**src/rtl/divide_arbiter.sv**
```systemverilog
// Round-robin front end sharing one self-timed req/fin divider among NReq clocked requesters.
// Handles divide-by-zero locally and aborts a stuck divider after TimeoutCycles.
module divide_arbiter #(
  parameter int NReq          = 4,
  parameter int AWidth        = 32,
  parameter int BWidth        = 32,
  parameter int TimeoutCycles = 1024
) (
  input  logic                     clk,
  input  logic                     rst_n,
  input  logic [NReq-1:0]          cpu_req,
  input  logic [NReq*AWidth-1:0]   cpu_a,
  input  logic [NReq*BWidth-1:0]   cpu_b,
  output logic [NReq-1:0]          cpu_ack,
  output logic [AWidth-1:0]        cpu_s,
  output logic [BWidth-1:0]        cpu_mod,
  output logic                     cpu_dz,
  output logic                     cpu_err,
  output logic                     busy,
  output logic                     div_req,
  output logic [AWidth-1:0]        div_a,
  output logic [BWidth-1:0]        div_b,
  input  logic                     div_fin,
  input  logic [AWidth-1:0]        div_s,
  input  logic [BWidth-1:0]        div_mod
);

  localparam int IW = (NReq > 1) ? $clog2(NReq) : 1;
  localparam int CW = $clog2(TimeoutCycles);
  localparam logic [CW-1:0] TMAX = CW'(TimeoutCycles - 1);

  typedef enum logic [2:0] {IDLE, WAIT_FIN, WAIT_RTZ, DZ, DONE} state_t;

  state_t              state;
  logic [IW-1:0]       ptr;
  logic [IW-1:0]       idx;
  logic [CW-1:0]       cnt;
  logic                fin_p0;
  logic                fin_s;
  logic [1:0]          settle;
  logic [AWidth-1:0]   res_s;
  logic [BWidth-1:0]   res_mod;
  logic                res_dz;
  logic                res_err;

  logic [IW-1:0]       grant;
  logic [AWidth-1:0]   sel_a;
  logic [BWidth-1:0]   sel_b;
  logic [NReq-1:0]     ack_vec;

  // First set request at or above base, wrapping around.
  function automatic logic [IW-1:0] rr_pick(input logic [NReq-1:0] req,
                                            input logic [IW-1:0]   base);
    logic [IW-1:0] c;
    logic [IW-1:0] pick;
    logic          found;
    c     = base;
    pick  = base;
    found = 1'b0;
    for (int k = 0; k < NReq; k++) begin
      if (!found && req[c]) begin
        pick  = c;
        found = 1'b1;
      end
      c = (c == IW'(NReq - 1)) ? '0 : c + 1'b1;
    end
    return pick;
  endfunction

  // Divide-by-zero remainder: dividend zero-extended or truncated to BWidth.
  function automatic logic [BWidth-1:0] fit_mod(input logic [AWidth-1:0] a);
    logic [BWidth-1:0] r;
    r = '0;
    for (int i = 0; i < BWidth && i < AWidth; i++) r[i] = a[i];
    return r;
  endfunction

  always_comb begin
    grant   = rr_pick(cpu_req, ptr);
    sel_a   = '0;
    sel_b   = '0;
    ack_vec = '0;
    for (int i = 0; i < NReq; i++) begin
      if (grant == IW'(i)) begin
        sel_a = cpu_a[i*AWidth +: AWidth];
        sel_b = cpu_b[i*BWidth +: BWidth];
      end
      ack_vec[i] = (idx == IW'(i));
    end
  end

  always_ff @(posedge clk or negedge rst_n) begin
    if (!rst_n) begin
      state   <= IDLE;
      ptr     <= '0;
      idx     <= '0;
      cnt     <= '0;
      fin_p0  <= 1'b0;
      fin_s   <= 1'b0;
      settle  <= '0;
      res_s   <= '0;
      res_mod <= '0;
      res_dz  <= 1'b0;
      res_err <= 1'b0;
      div_req <= 1'b0;
      div_a   <= '0;
      div_b   <= '0;
      cpu_ack <= '0;
      cpu_s   <= '0;
      cpu_mod <= '0;
      cpu_dz  <= 1'b0;
      cpu_err <= 1'b0;
      busy    <= 1'b0;
    end else begin
      fin_p0 <= div_fin;
      fin_s  <= fin_p0;
      // Hold off issue until the synchroniser reflects the real fin level after reset.
      if (!settle[1]) settle <= settle + 2'd1;
      cpu_ack <= '0;
      cpu_s   <= '0;
      cpu_mod <= '0;
      cpu_dz  <= 1'b0;
      cpu_err <= 1'b0;
      case (state)
        IDLE: begin
          if (|cpu_req && !fin_s && settle[1]) begin
            idx     <= grant;
            div_a   <= sel_a;
            div_b   <= sel_b;
            res_dz  <= 1'b0;
            res_err <= 1'b0;
            busy    <= 1'b1;
            if (sel_b == '0) begin
              state <= DZ;
            end else begin
              div_req <= 1'b1;
              cnt     <= '0;
              state   <= WAIT_FIN;
            end
          end
        end
        WAIT_FIN: begin
          // fin is checked first so it wins over a simultaneous timeout.
          if (fin_s) begin
            res_s   <= div_s;
            res_mod <= div_mod;
            div_req <= 1'b0;
            cnt     <= '0;
            state   <= WAIT_RTZ;
          end else if (cnt == TMAX) begin
            res_s   <= '0;
            res_mod <= '0;
            res_err <= 1'b1;
            div_req <= 1'b0;
            cnt     <= '0;
            state   <= WAIT_RTZ;
          end else begin
            cnt <= cnt + 1'b1;
          end
        end
        WAIT_RTZ: begin
          if (!fin_s) begin
            state <= DONE;
          end else if (cnt == TMAX) begin
            res_err <= 1'b1;
            state   <= DONE;
          end else begin
            cnt <= cnt + 1'b1;
          end
        end
        DZ: begin
          res_s   <= '1;
          res_mod <= fit_mod(div_a);
          res_dz  <= 1'b1;
          state   <= DONE;
        end
        DONE: begin
          cpu_ack <= ack_vec;
          cpu_s   <= res_s;
          cpu_mod <= res_mod;
          cpu_dz  <= res_dz;
          cpu_err <= res_err;
          ptr     <= (idx == IW'(NReq - 1)) ? '0 : idx + 1'b1;
          busy    <= 1'b0;
          state   <= IDLE;
        end
        default: state <= IDLE;
      endcase
    end
  end

endmodule

```
**config.mk**
```make
export PLATFORM = ihp-sg13g2
export DESIGN_NAME = divide_arbiter
export DESIGN_NICKNAME = d
export VERILOG_FILES = /design/src/rtl/divide_arbiter.sv
export SDC_FILE = /design/constraint.sdc
export NUM_CORES = 1
export LEC_CHECK = 0
export BUFFER_PORTS_ARGS = -buffer_cell sg13g2_buf_2
export CAP_MARGIN = 0
export CORE_MARGIN = 30
export CORE_UTILIZATION = 50
export DETAILED_ROUTE_END_ITERATION = 6
export PLACE_DENSITY = 0.9
export SYNTH_ARGS = -nofsm -noshare
export SYNTH_HDL_FRONTEND = slang
export SYNTH_SLANG_ARGS = --single-unit
```
**constraint.sdc**
```tcl
create_clock -name clk -period 2.6 [get_ports clk]
set_input_delay 0.52 -clock clk [delete_from_list [all_inputs] [get_ports clk]]
set_output_delay 0.52 -clock clk [all_outputs]
set_load 0.05 [all_outputs]
```
**ihp-sg13g2_excerpts/config.mk**
```make
# Some lines of ihp-sg13g2/config.mk
# The design's config.mk overrides what is set with ?=.
export DONT_USE_CELLS += \
sg13g2_lgcp_1 \
sg13g2_sighold \
sg13g2_slgcp_1 \
sg13g2_dfrbp_2
export CORE_MARGIN ?= 17.5
export PLACE_DENSITY ?= 0.65
export MIN_ROUTING_LAYER    ?= Metal2
export MAX_ROUTING_LAYER    ?= Metal5
```
**ihp-sg13g2_excerpts/tech.lef**
```lef
# Some lines of ihp-sg13g2/lef/sg13g2_tech.lef
LAYER Metal1
  TYPE ROUTING ;
  DIRECTION HORIZONTAL ;
  PITCH 0.42 ;
  WIDTH 0.16 ;
END Metal1
LAYER Metal2
  TYPE ROUTING ;
  DIRECTION VERTICAL ;
  PITCH 0.48 ;
  WIDTH 0.20 ;
END Metal2
LAYER Metal3
  TYPE ROUTING ;
  DIRECTION HORIZONTAL ;
  PITCH 0.42 ;
  WIDTH 0.20 ;
END Metal3
LAYER Metal4
  TYPE ROUTING ;
  DIRECTION VERTICAL ;
  PITCH 0.48 ;
  WIDTH 0.20 ;
END Metal4
LAYER Metal5
  TYPE ROUTING ;
  DIRECTION HORIZONTAL ;
  PITCH 0.42 ;
  WIDTH 0.20 ;
END Metal5
# Some lines of ihp-sg13g2/lef/sg13g2_stdcell.lef
SITE CoreSite
  CLASS CORE ;
  SIZE 0.48 BY 3.78 ;
END CoreSite
```
**ihp-sg13g2_excerpts/setRC.tcl**
```tcl
# Some lines of ihp-sg13g2/setRC.tcl
# kohm/um and pF/um, for estimates until the routed wires are extracted.
set_layer_rc -layer Metal2 -resistance 2.53519E-03 -capacitance 1.69121E-04
set_layer_rc -layer Metal3 -resistance 1.54329E-03 -capacitance 1.82832E-04
set_layer_rc -layer Metal4 -resistance 6.31424E-04 -capacitance 1.66454E-04
set_layer_rc -layer Metal5 -resistance 6.84051E-04 -capacitance 8.57431E-05
set_wire_rc -signal -resistance 2.07259E-03 -capacitance 1.73072E-04
set_wire_rc -clock -resistance 2.48603E-03 -capacitance 1.44812E-04
```
**ihp-sg13g2_excerpts/cells.lib**
```liberty
/* Parts of the Liberty data used for synthesis and timing (excerpt, values as in the source). It
   holds, for a selection of cell families, the type with the most total area after synthesis. Some
   cells of the worst setup path after layout are included. Some of that path's arcs have their
   delay table, in full. Of an arc's conditions, only those that set its delay on the path are kept.
   Other cells, attributes and tables are omitted. */
/* ihp-sg13g2/lib/sg13g2_stdcell_typ_1p20V_25C.lib */
library (sg13g2_stdcell_typ_1p20V_25C) {
  delay_model : table_lookup;
  capacitive_load_unit (1,pf);
  leakage_power_unit : "1pW";
  time_unit : "1ns";
  voltage_unit : "1V";
  input_threshold_pct_fall : 50;
  input_threshold_pct_rise : 50;
  nom_temperature : 25;
  nom_voltage : 1.2;
  output_threshold_pct_fall : 50;
  output_threshold_pct_rise : 50;
  slew_lower_threshold_pct_fall : 20;
  slew_lower_threshold_pct_rise : 20;
  slew_upper_threshold_pct_fall : 80;
  slew_upper_threshold_pct_rise : 80;
  operating_conditions (sg13g2_stdcell_typ_1p20V_25C) {
    process : 1;
    temperature : 25;
    voltage : 1.2;
  }
  lu_table_template (TIMING_DELAY_7x7ds1) {
    variable_1 : input_net_transition;
    variable_2 : total_output_net_capacitance;
  }
  cell (sg13g2_a21oi_1) {
    area : 9.072;
    cell_leakage_power : 114.477;
    pin (Y) {
      direction : "output";
      function : "!((A1*A2)+B1)";
    }
    pin (A1) {
      direction : "input";
      capacitance : 0.00301392;
    }
    pin (A2) {
      direction : "input";
      capacitance : 0.00304949;
    }
    pin (B1) {
      direction : "input";
      capacitance : 0.00287829;
    }
  }
  cell (sg13g2_and2_1) {
    area : 9.072;
    cell_leakage_power : 137.61;
    pin (X) {
      direction : "output";
      function : "(A*B)";
    }
    pin (A) {
      direction : "input";
      capacitance : 0.00254256;
    }
    pin (B) {
      direction : "input";
      capacitance : 0.00253612;
    }
  }
  cell (sg13g2_buf_2) {
    area : 9.072;
    pin (X) {
      direction : "output";
      function : "A";
      timing () {
        related_pin : "A";
        timing_sense : positive_unate;
        timing_type : combinational;
        cell_fall (TIMING_DELAY_7x7ds1) {
          index_1 ("0.0186, 0.0966, 0.174, 0.3294, 0.6408, 1.263, 2.5074");
          index_2 ("0.001, 0.0468, 0.078, 0.1296, 0.216, 0.36, 0.6");
          values ( \
            "0.0610477, 0.122568, 0.157706, 0.215185, 0.311077, 0.470558, 0.736255", \
            "0.0973287, 0.160149, 0.195372, 0.252816, 0.348678, 0.508213, 0.773823", \
            "0.121182, 0.185907, 0.221283, 0.278717, 0.374545, 0.533945, 0.799671", \
            "0.154834, 0.224317, 0.259635, 0.317004, 0.4127, 0.572011, 0.837483", \
            "0.200369, 0.278554, 0.314848, 0.371552, 0.466412, 0.625818, 0.890958", \
            "0.25536, 0.348347, 0.386094, 0.442896, 0.537948, 0.696205, 0.961124", \
            "0.323575, 0.436744, 0.478766, 0.539276, 0.635419, 0.794093, 1.05872" \
          );
        }
      }
    }
    pin (A) {
      direction : "input";
      capacitance : 0.00261926;
    }
  }
  cell (sg13g2_dfrbpq_1) {
    area : 48.9888;
    cell_leakage_power : 510.516;
    pin (Q) {
      direction : "output";
      function : "IQ";
    }
    pin (CLK) {
      direction : "input";
      capacitance : 0.00276968;
    }
    pin (D) {
      direction : "input";
      capacitance : 0.00141962;
    }
    pin (RESET_B) {
      direction : "input";
      capacitance : 0.00508666;
    }
    ff (IQ,IQN) {
      clear : "RESET_B'";
      clocked_on : "CLK";
      next_state : "D";
    }
  }
  cell (sg13g2_mux4_1) {
    area : 38.1024;
    cell_leakage_power : 464.975;
    pin (X) {
      direction : "output";
      function : "(A0*(!S0*!S1))+(A1*(S0*!S1))+(A2*(!S0*S1))+(A3*(S0*S1))";
      timing () {
        related_pin : "S1";
        timing_sense : negative_unate;
        timing_type : combinational;
        when : "(A1 * !A3 * S0)";
        cell_fall (TIMING_DELAY_7x7ds1) {
          index_1 ("0.0186, 0.0966, 0.174, 0.3294, 0.6408, 1.263, 2.5074");
          index_2 ("0.001, 0.0234, 0.039, 0.0648, 0.108, 0.18, 0.3");
          values ( \
            "0.107335, 0.187315, 0.227219, 0.287446, 0.384481, 0.543866, 0.80927", \
            "0.141587, 0.220567, 0.259993, 0.320431, 0.41745, 0.577123, 0.842188", \
            "0.163688, 0.241839, 0.280922, 0.340915, 0.43775, 0.597449, 0.862538", \
            "0.193455, 0.271671, 0.310707, 0.370411, 0.466713, 0.625629, 0.890644", \
            "0.236047, 0.31412, 0.353356, 0.413523, 0.509486, 0.668014, 0.932278", \
            "0.292444, 0.372149, 0.411528, 0.471952, 0.568564, 0.727565, 0.991569", \
            "0.370403, 0.45045, 0.490468, 0.551979, 0.650204, 0.811769, 1.07779" \
          );
        }
      }
    }
    pin (A0) {
      direction : "input";
      capacitance : 0.0027824;
    }
    pin (A1) {
      direction : "input";
      capacitance : 0.00275974;
    }
    pin (A2) {
      direction : "input";
      capacitance : 0.00278105;
    }
    pin (A3) {
      direction : "input";
      capacitance : 0.00284281;
    }
    pin (S0) {
      direction : "input";
      capacitance : 0.00824878;
    }
    pin (S1) {
      direction : "input";
      capacitance : 0.00501805;
    }
  }
}
```
Word level (Yosys, flattened, before mapping)
Cells that the tools add are included.
Widths: inputs -> output; s select.

word-level totals
  flip-flop bits (word level) = 223
  input bits = 327
  output and inout port bits = 136
  word-level logic and storage cells = 143

operators by class
  $add $sub $neg = 6
  magnitude comparators = 4
  equal/unequal tests = 21
  muxes and demuxes = 64
  reduce and logical (&&, ||, !) cells = 27

operators with widths
  kind                   count
  $mux 32                13
  $pmux 32 s2            2
  $mux 10                6
  $logic_not 32->1       1
  $pmux 10 s3            1
  $mux 1                 18
  $mux 2                 9
  $mux 3                 5
  $eq 2x2->1 const B     7
  $lt 2x3->1 const B     4
  $pmux 3 s4             1
  $add 10x1->10 const B  1
  $add 2x1->2 const B    5
  $eq 10x10->1 const B   1
  $ne 2x2->1 const B     5
  $bmux 1 s2             4
  $reduce_and 2->1       4
  $reduce_and 4->1       2
  $reduce_bool 2->1      4
  $eq 3x2->1 const B     2
  $ne 3x3->1 const B     2
  $pmux 1 s2             3
  $logic_and 1x1->1      5
  $reduce_and 5->1       1
  other kinds (11)       16

Longest topological paths before layout
  depth in word-level cells = 21
  depth in mapped cells = 12
  depth with buffers taken out = 9

Worst setup path after synthesis
No wires, ideal clock.

  path type = input-to-reg
  from = in cpu_req[2]
  to = reg div_req
  setup time = 0.123 ns
  data arrival time = 1.828 ns
  required time = 2.477 ns
  setup slack = 0.649 ns
  cell stages on the path = 10
  path buffers = 1
  cell sequence = nor2b_1 > o21ai_1 > and2_1 > buf_8 > mux4_1 > nor4_2 > and3_1 > nand4_1 > nand3_1 > mux2_1

on the way
  word-level cells in the longest chain between the ends = 20
  elaborated cells on any way between the ends = 35
  those cells by class = 5 x eq/ne; 18 x mux; 12 x reduce/logical

ends and longest elaborated chain
  what                            RTL line  text
  from (decl)                     11        input logic [NReq-1:0] cpu_req,
  $bmux 1 s2                      61        if (!found && req[c]) begin
  $mux 1 (implied by the code)    61
  $mux 1                          61
  $logic_not 1->1                 61
  $logic_and 1x1->1               61
  $mux 1                          61
  $logic_not 1->1                 61
  $logic_and 1x1->1               61
  $mux 1                          61
  $logic_not 1->1                 61
  $logic_and 1x1->1               61
  $mux 2                          61
  $logic_not 2->1                 84        if (grant == IW'(i)) begin
  $mux 32 (4 in a row)            84
  $logic_not 32->1                133       if (sel_b == '0) begin
  $ne 2x2->1 (no line)            --
  $reduce_and 4->1 (no line) (*)  --
  to (signal assigned)            105       div_req <= 1'b0;
  to (signal assigned)            136       div_req <= 1'b1;
  to (signal assigned)            147       div_req <= 1'b0;
  to (decl)                       20        output logic div_req,

Every way passes the cells marked *; elsewhere a longest branch is shown, timed or not. The select of a mux whose other input is x is not followed.
A chain may end at the register's enable or synchronous reset.

Worst setup path in the final report
  from = in cpu_req[2]
  to = reg div_a[18]

on the way
  word-level cells in the longest chain between the ends = 17
  elaborated cells on any way between the ends = 32
  those cells by class = 3 x eq/ne; 18 x mux; 11 x reduce/logical

ends and longest elaborated chain
  what                          RTL line  text
  $bmux 1 s2                    61
  $mux 1 (implied by the code)  61
  $mux 1                        61
  $logic_not 1->1               61
  $logic_and 1x1->1             61
  $mux 1                        61
  $logic_not 1->1               61
  $logic_and 1x1->1             61
  $mux 1                        61
  $logic_not 1->1               61
  $logic_and 1x1->1             61
  $mux 2                        61
  $logic_not 2->1               84
  $mux 32 (4 in a row)          84
  to (signal assigned)          128       div_a <= sel_a;
  to (decl)                     21        output logic [AWidth-1:0] div_a,

Parallel ways exist; a longest one is shown, timed or not. The select of a mux whose other input is x is not followed.

Use of the excerpt's cells after synthesis
cells by type
  cell              count  area (um^2)
  dfrbpq_1          223    10924.5
  mux4_1            61     2324.2
  a21oi_1           152    1378.9
  and2_1            71     644.1
  buf_2             20     181.4
  other types (27)  378    4185.6
  total             905    19638.9

Slew, load and delay along the final worst setup path
With extracted wires. A load is pins plus wire; the timer also models wire resistance, so a delay can differ from the table's value at that load.

launch
  path type = input-to-reg
  input arrival = 0.5200 ns

arc by arc
  cell      arc     transitions  input wire delay (ns)  input slew (ns)  load capacitance (pF)  cell delay (ns)  output arrival (ns)
  buf_2     A->X    fall->fall   0.0002                 0.0003           0.0161                 0.0727           0.5928
  nor2b_1   B_N->Y  fall->fall   0.0002                 0.0361           0.0079                 0.0831           0.6762
  nand3b_1  A_N->Y  fall->fall   0.0001                 0.0439           0.0063                 0.1192           0.7955
  a21oi_2   A1->Y   fall->rise   0.0000                 0.0819           0.0350                 0.1675           0.9630
  buf_1     A->X    rise->rise   0.0004                 0.1680           0.0511                 0.2459           1.2093
  buf_4     A->X    rise->rise   0.0002                 0.2130           0.0965                 0.2336           1.4430
  buf_1     A->X    rise->rise   0.0047                 0.1101           0.0625                 0.2617           1.7095
  buf_1     A->X    rise->rise   0.0008                 0.2582           0.0661                 0.3062           2.0165
  mux4_1    S1->X   rise->fall   0.0014                 0.2732           0.0106                 0.2160           2.2339
  mux2_1    A1->X   fall->fall   0.0002                 0.0666           0.0120                 0.1535           2.3876

end of the path
  data arrival time = 2.3878 ns
  required time = 2.7660 ns
  setup slack = 0.3782 ns

==> impl_summary.log <==
INFO  metric synth_commonest_cells = sg13g2_dfrbpq_1, sg13g2_a21oi_1, sg13g2_nor2_1
INFO  metric tapCellCount = 0
INFO  metric switching_share = 30.2%
INFO  metric clock_sink_count = 223
INFO  metric synth.cell_area = 19600 um2
INFO  metric num_rows = 52
INFO  metric synth_cell_types = 32
INFO  metric postLayoutCellArea = 25600 um2
INFO  metric fin_worst_skew = 0.0143 ns
INFO  metric startpoint_type = input pin
INFO  metric n_fill_cell = 1763
INFO  metric synthDominantCellAreaShare = 55.6%
INFO  metric die_h = 258 um
INFO  metric p_comb_share = 36.2%
INFO  metric drtIter0Drc = 605
INFO  metric yosys_register_bits = 223
INFO  metric synth_xor_area_share = 0.148%
INFO  metric initial_core_util = 50.5%
INFO  metric clk_transition_reported_paths = 0.03 ns
INFO  metric max-vdd-ir-drop = 15.7 mV
INFO  metric synth_comb_area_leader = multiplexers
INFO  metric global_route.usage.total = 10.9%
INFO  metric wirelength = 58000 um
INFO  metric place.detailed.hpwl = 49500 um
INFO  metric syn_inst = 905
INFO  metric setup_violations = 0
INFO  metric area_grow_syn2layout = 30.5%
INFO  metric clock_power_share = 17.5%
INFO  metric maxSlewViolCount = 0
INFO  metric cts_tree = built
INFO  metric fraction_of_final_layout_cells_sized_beyond_drive_strength_1 = 35.1%
INFO  metric hold_depth = 0
INFO  metric grt_pass1_wl = 80400 um
INFO  metric postSynthNetCount = 1232
INFO  metric outcome = finished, final reports clean
INFO  metric num-nets-final = 1796
INFO  metric worstPathMaxFanout = 8
INFO  metric synth-compound-area-share = 8.39%
INFO  metric hold_viol_final = 0
INFO  metric core_area = 38900 um2
INFO  metric muxShareOfSynthArea = 18.4%
INFO  metric max-clock-path-buffers = 3
INFO  metric cts-buffers-inserted = 33
INFO  metric holdCritStartpoint = fin_p0$_DFF_PN0_
INFO  metric num_io_pins = 463
INFO  metric rsz0062_at_grt = false
INFO  metric worst_skew_pair.late_latency = 0.30 ns
INFO  metric rr_worst_depth = 9
INFO  metric gr-total-overflow = 0
INFO  metric detailedRoute.firstPassIterationCount = 5
INFO  metric setup_tns = 0 ns
INFO  metric antenna-diode-count = 0
INFO  metric critPathKind = in2reg
INFO  metric cap_violations = 0
INFO  metric grt_start_max_net_pins = 9
INFO  metric route.detailed.wl_per_inst = 39.5 um
INFO  metric detail_route.drc_violations = 0
INFO  metric syn-mean-instance-area = 21.7 um2
INFO  metric power_density = 589 nW/um2
INFO  metric drtAntennaViolNets = 0
INFO  metric dieWidth = 258 um
INFO  metric vias_in_the_first_global_route = 9592
INFO  metric worstHoldPathType = reg2reg
INFO  metric die_area = 66700 um2
INFO  metric final_min_period_over_clock_period = 85.5%
INFO  metric synthTopCellsByArea = sg13g2_dfrbpq_1, sg13g2_mux4_1, sg13g2_a21oi_1
INFO  metric min_to = fin_s$_DFF_PN0_
INFO  metric post-cts-setup-buffers = 0
INFO  metric worstReg2RegStart = ptr[0]$_DFFE_PN0P_
INFO  metric relSlewSlack = 79.8%
INFO  metric ff2ff_setup_slack = 0.42 ns
INFO  metric antenna_found_initial = 0
INFO  metric post_cts_resize_count = 0
INFO  metric vias = 9364
INFO  metric critical_path.reg2reg.endpoint = div_a[18]$_DFFE_PN0P_
INFO  metric postSynth.topFlopCell = sg13g2_dfrbpq_1
INFO  metric worst_ep_arrival_time = 2.39 ns
INFO  metric synth_most_common_cell = sg13g2_dfrbpq_1
INFO  metric final_period_minus_worst_setup_slack = 2.22 ns
INFO  metric net-switching-power = 4560 uW
INFO  metric cts_hold_repair.buffers = 0
INFO  metric fanout_violations = 0
INFO  metric max_freq = 0.450 GHz
INFO  metric yosys_warnings = 1
INFO  metric cp_data_required_time = 2.77 ns
INFO  metric via_per_inst = 6.38
INFO  metric p_leak = 1.04 uW
INFO  metric cts-htree-levels = 2
INFO  metric end_kind = register
INFO  metric numPortBuffers = 462
INFO  metric globalplace.congestion = 0.641
INFO  metric power.share.sequential = 46.3%
INFO  metric synth_sequential_area_ratio = 55.6%
INFO  metric synthSimpleGateAreaFrac = 13.5%
INFO  metric ctsRootBufferMaster = sg13g2_buf_8
INFO  metric internal_power = 10500 uW
INFO  metric timing_worst_slew_pin_value = 0.507 ns
INFO  metric top_cell_type_by_total_area_after_synthesis = sg13g2_dfrbpq_1
INFO  metric dpl-instance-area = 24200 um2
==> kinds of logic after synthesis <==
group | after synthesis
xor+xnor | 2
simple gates | 287
buf+inv | 85
compound gates | 176
flops | 223
mux | 132
==> worst max path at each step <==
stage / startpoint / to / slack [ns]
after global routing: cpu_req[0] / cnt[9]$_DFFE_PN0P_ / 0.17
after detailed placement: cpu_req[2] / div_a[17]$_DFFE_PN0P_ / 0.09
after CTS: cpu_req[2] / div_a[18]$_DFFE_PN0P_ / 0.38
after global placement: cpu_req[2] / div_a[26]$_DFFE_PN0P_ / 0.22
final: cpu_req[2] / div_a[18]$_DFFE_PN0P_ / 0.38
after floorplan: cpu_req[2] / div_req$_DFFE_PN0P_ / 0.65
==> registers in the layout (all words and copies together) (netlist names) <==
name / count
busy: 1
div_a: 32
res_dz: 1
res_mod: 32
fin_p0: 1
cpu_dz: 1
res_s: 32
settle: 2
cpu_mod: 32
cpu_ack: 4
state: 3
cpu_s: 32
cnt: 10
res_err: 1
fin_s: 1
div_b: 32
ptr: 2
div_req: 1
idx: 2
cpu_err: 1
==> power groups by stage <==
stage	sequential, uW	clock [uW]	combinational (uW)
after floorplan	8040	0	2760
after global placement	6990	0	5290
after detailed placement	7030	0	5450
after CTS	7000	2660	5470
after global routing	7090	2760	5800
final	6990	2640	5470
==> layer usage <==
layer	part of all wire (%)	wire (um)	GRT usage (%)	up-vias
Metal3	43	24800	16.7	318
Metal5	0.091	53	0	-
Metal1	-	-	-	4621
Metal4	4.1	2380	0.443	7
Metal2	53	30700	27.7	4418
==> area by class of cell <==
cell class	count	area, um2	area share, %
Clock buffer	33	1390	5.42
Clock inverter	1	5.44	0.0212
Inverter	9	49.0	0.191
Multi-Input combinational cell	597	7950	31.0
Sequential cell	223	10900	42.6
Timing Repair Buffer	605	5310	20.7
==> cell usage in the layout (no fill, tap or decap), types with 9 or more instances in the layout <==
cell type	synthesis	routed
sg13g2_mux2_1	71	71
sg13g2_a21o_1	10	10
sg13g2_buf_16	0	28
sg13g2_nand4_1	9	9
sg13g2_and3_1	35	35
sg13g2_buf_1	47	128
sg13g2_nor4_1	15	15
sg13g2_inv_1	9	10
sg13g2_and2_1	71	71
sg13g2_mux4_1	61	61
sg13g2_nand2b_1	17	17
sg13g2_a21oi_1	152	152
sg13g2_dfrbpq_1	223	223
sg13g2_nand2_1	17	17
sg13g2_nor2_1	86	86
sg13g2_buf_2	20	472
==> through the flow <==
stage | util (%) | worst slack (ns) | total power, uW | hold WS (ns) | instances
after detailed placement | 62.3 | 0.0914 | 12500 | 0.186 | 1434
after global placement | 62.3 | 0.220 | 12300 | 0.184 | 1434
after CTS | 65.9 | 0.380 | 15100 | 0.190 | 1468
after floorplan | - | 0.649 | 10800 | 0.184 | 905
final | 65.9 | 0.378 | 15100 | 0.192 | 1468
after global routing | 65.9 | 0.171 | 15600 | 0.195 | 1468
==> worst max-delay path: stages <==
cell and delay, ns:
sg13g2_buf_2 0.07, sg13g2_nor2b_1 0.08, sg13g2_nand3b_1 0.12, sg13g2_a21oi_2 0.17
sg13g2_buf_1 0.25, sg13g2_buf_4 0.23, sg13g2_buf_1 0.26, sg13g2_buf_1 0.31
sg13g2_mux4_1 0.22, sg13g2_mux2_1 0.15
(Power assumes the default switching activity.)
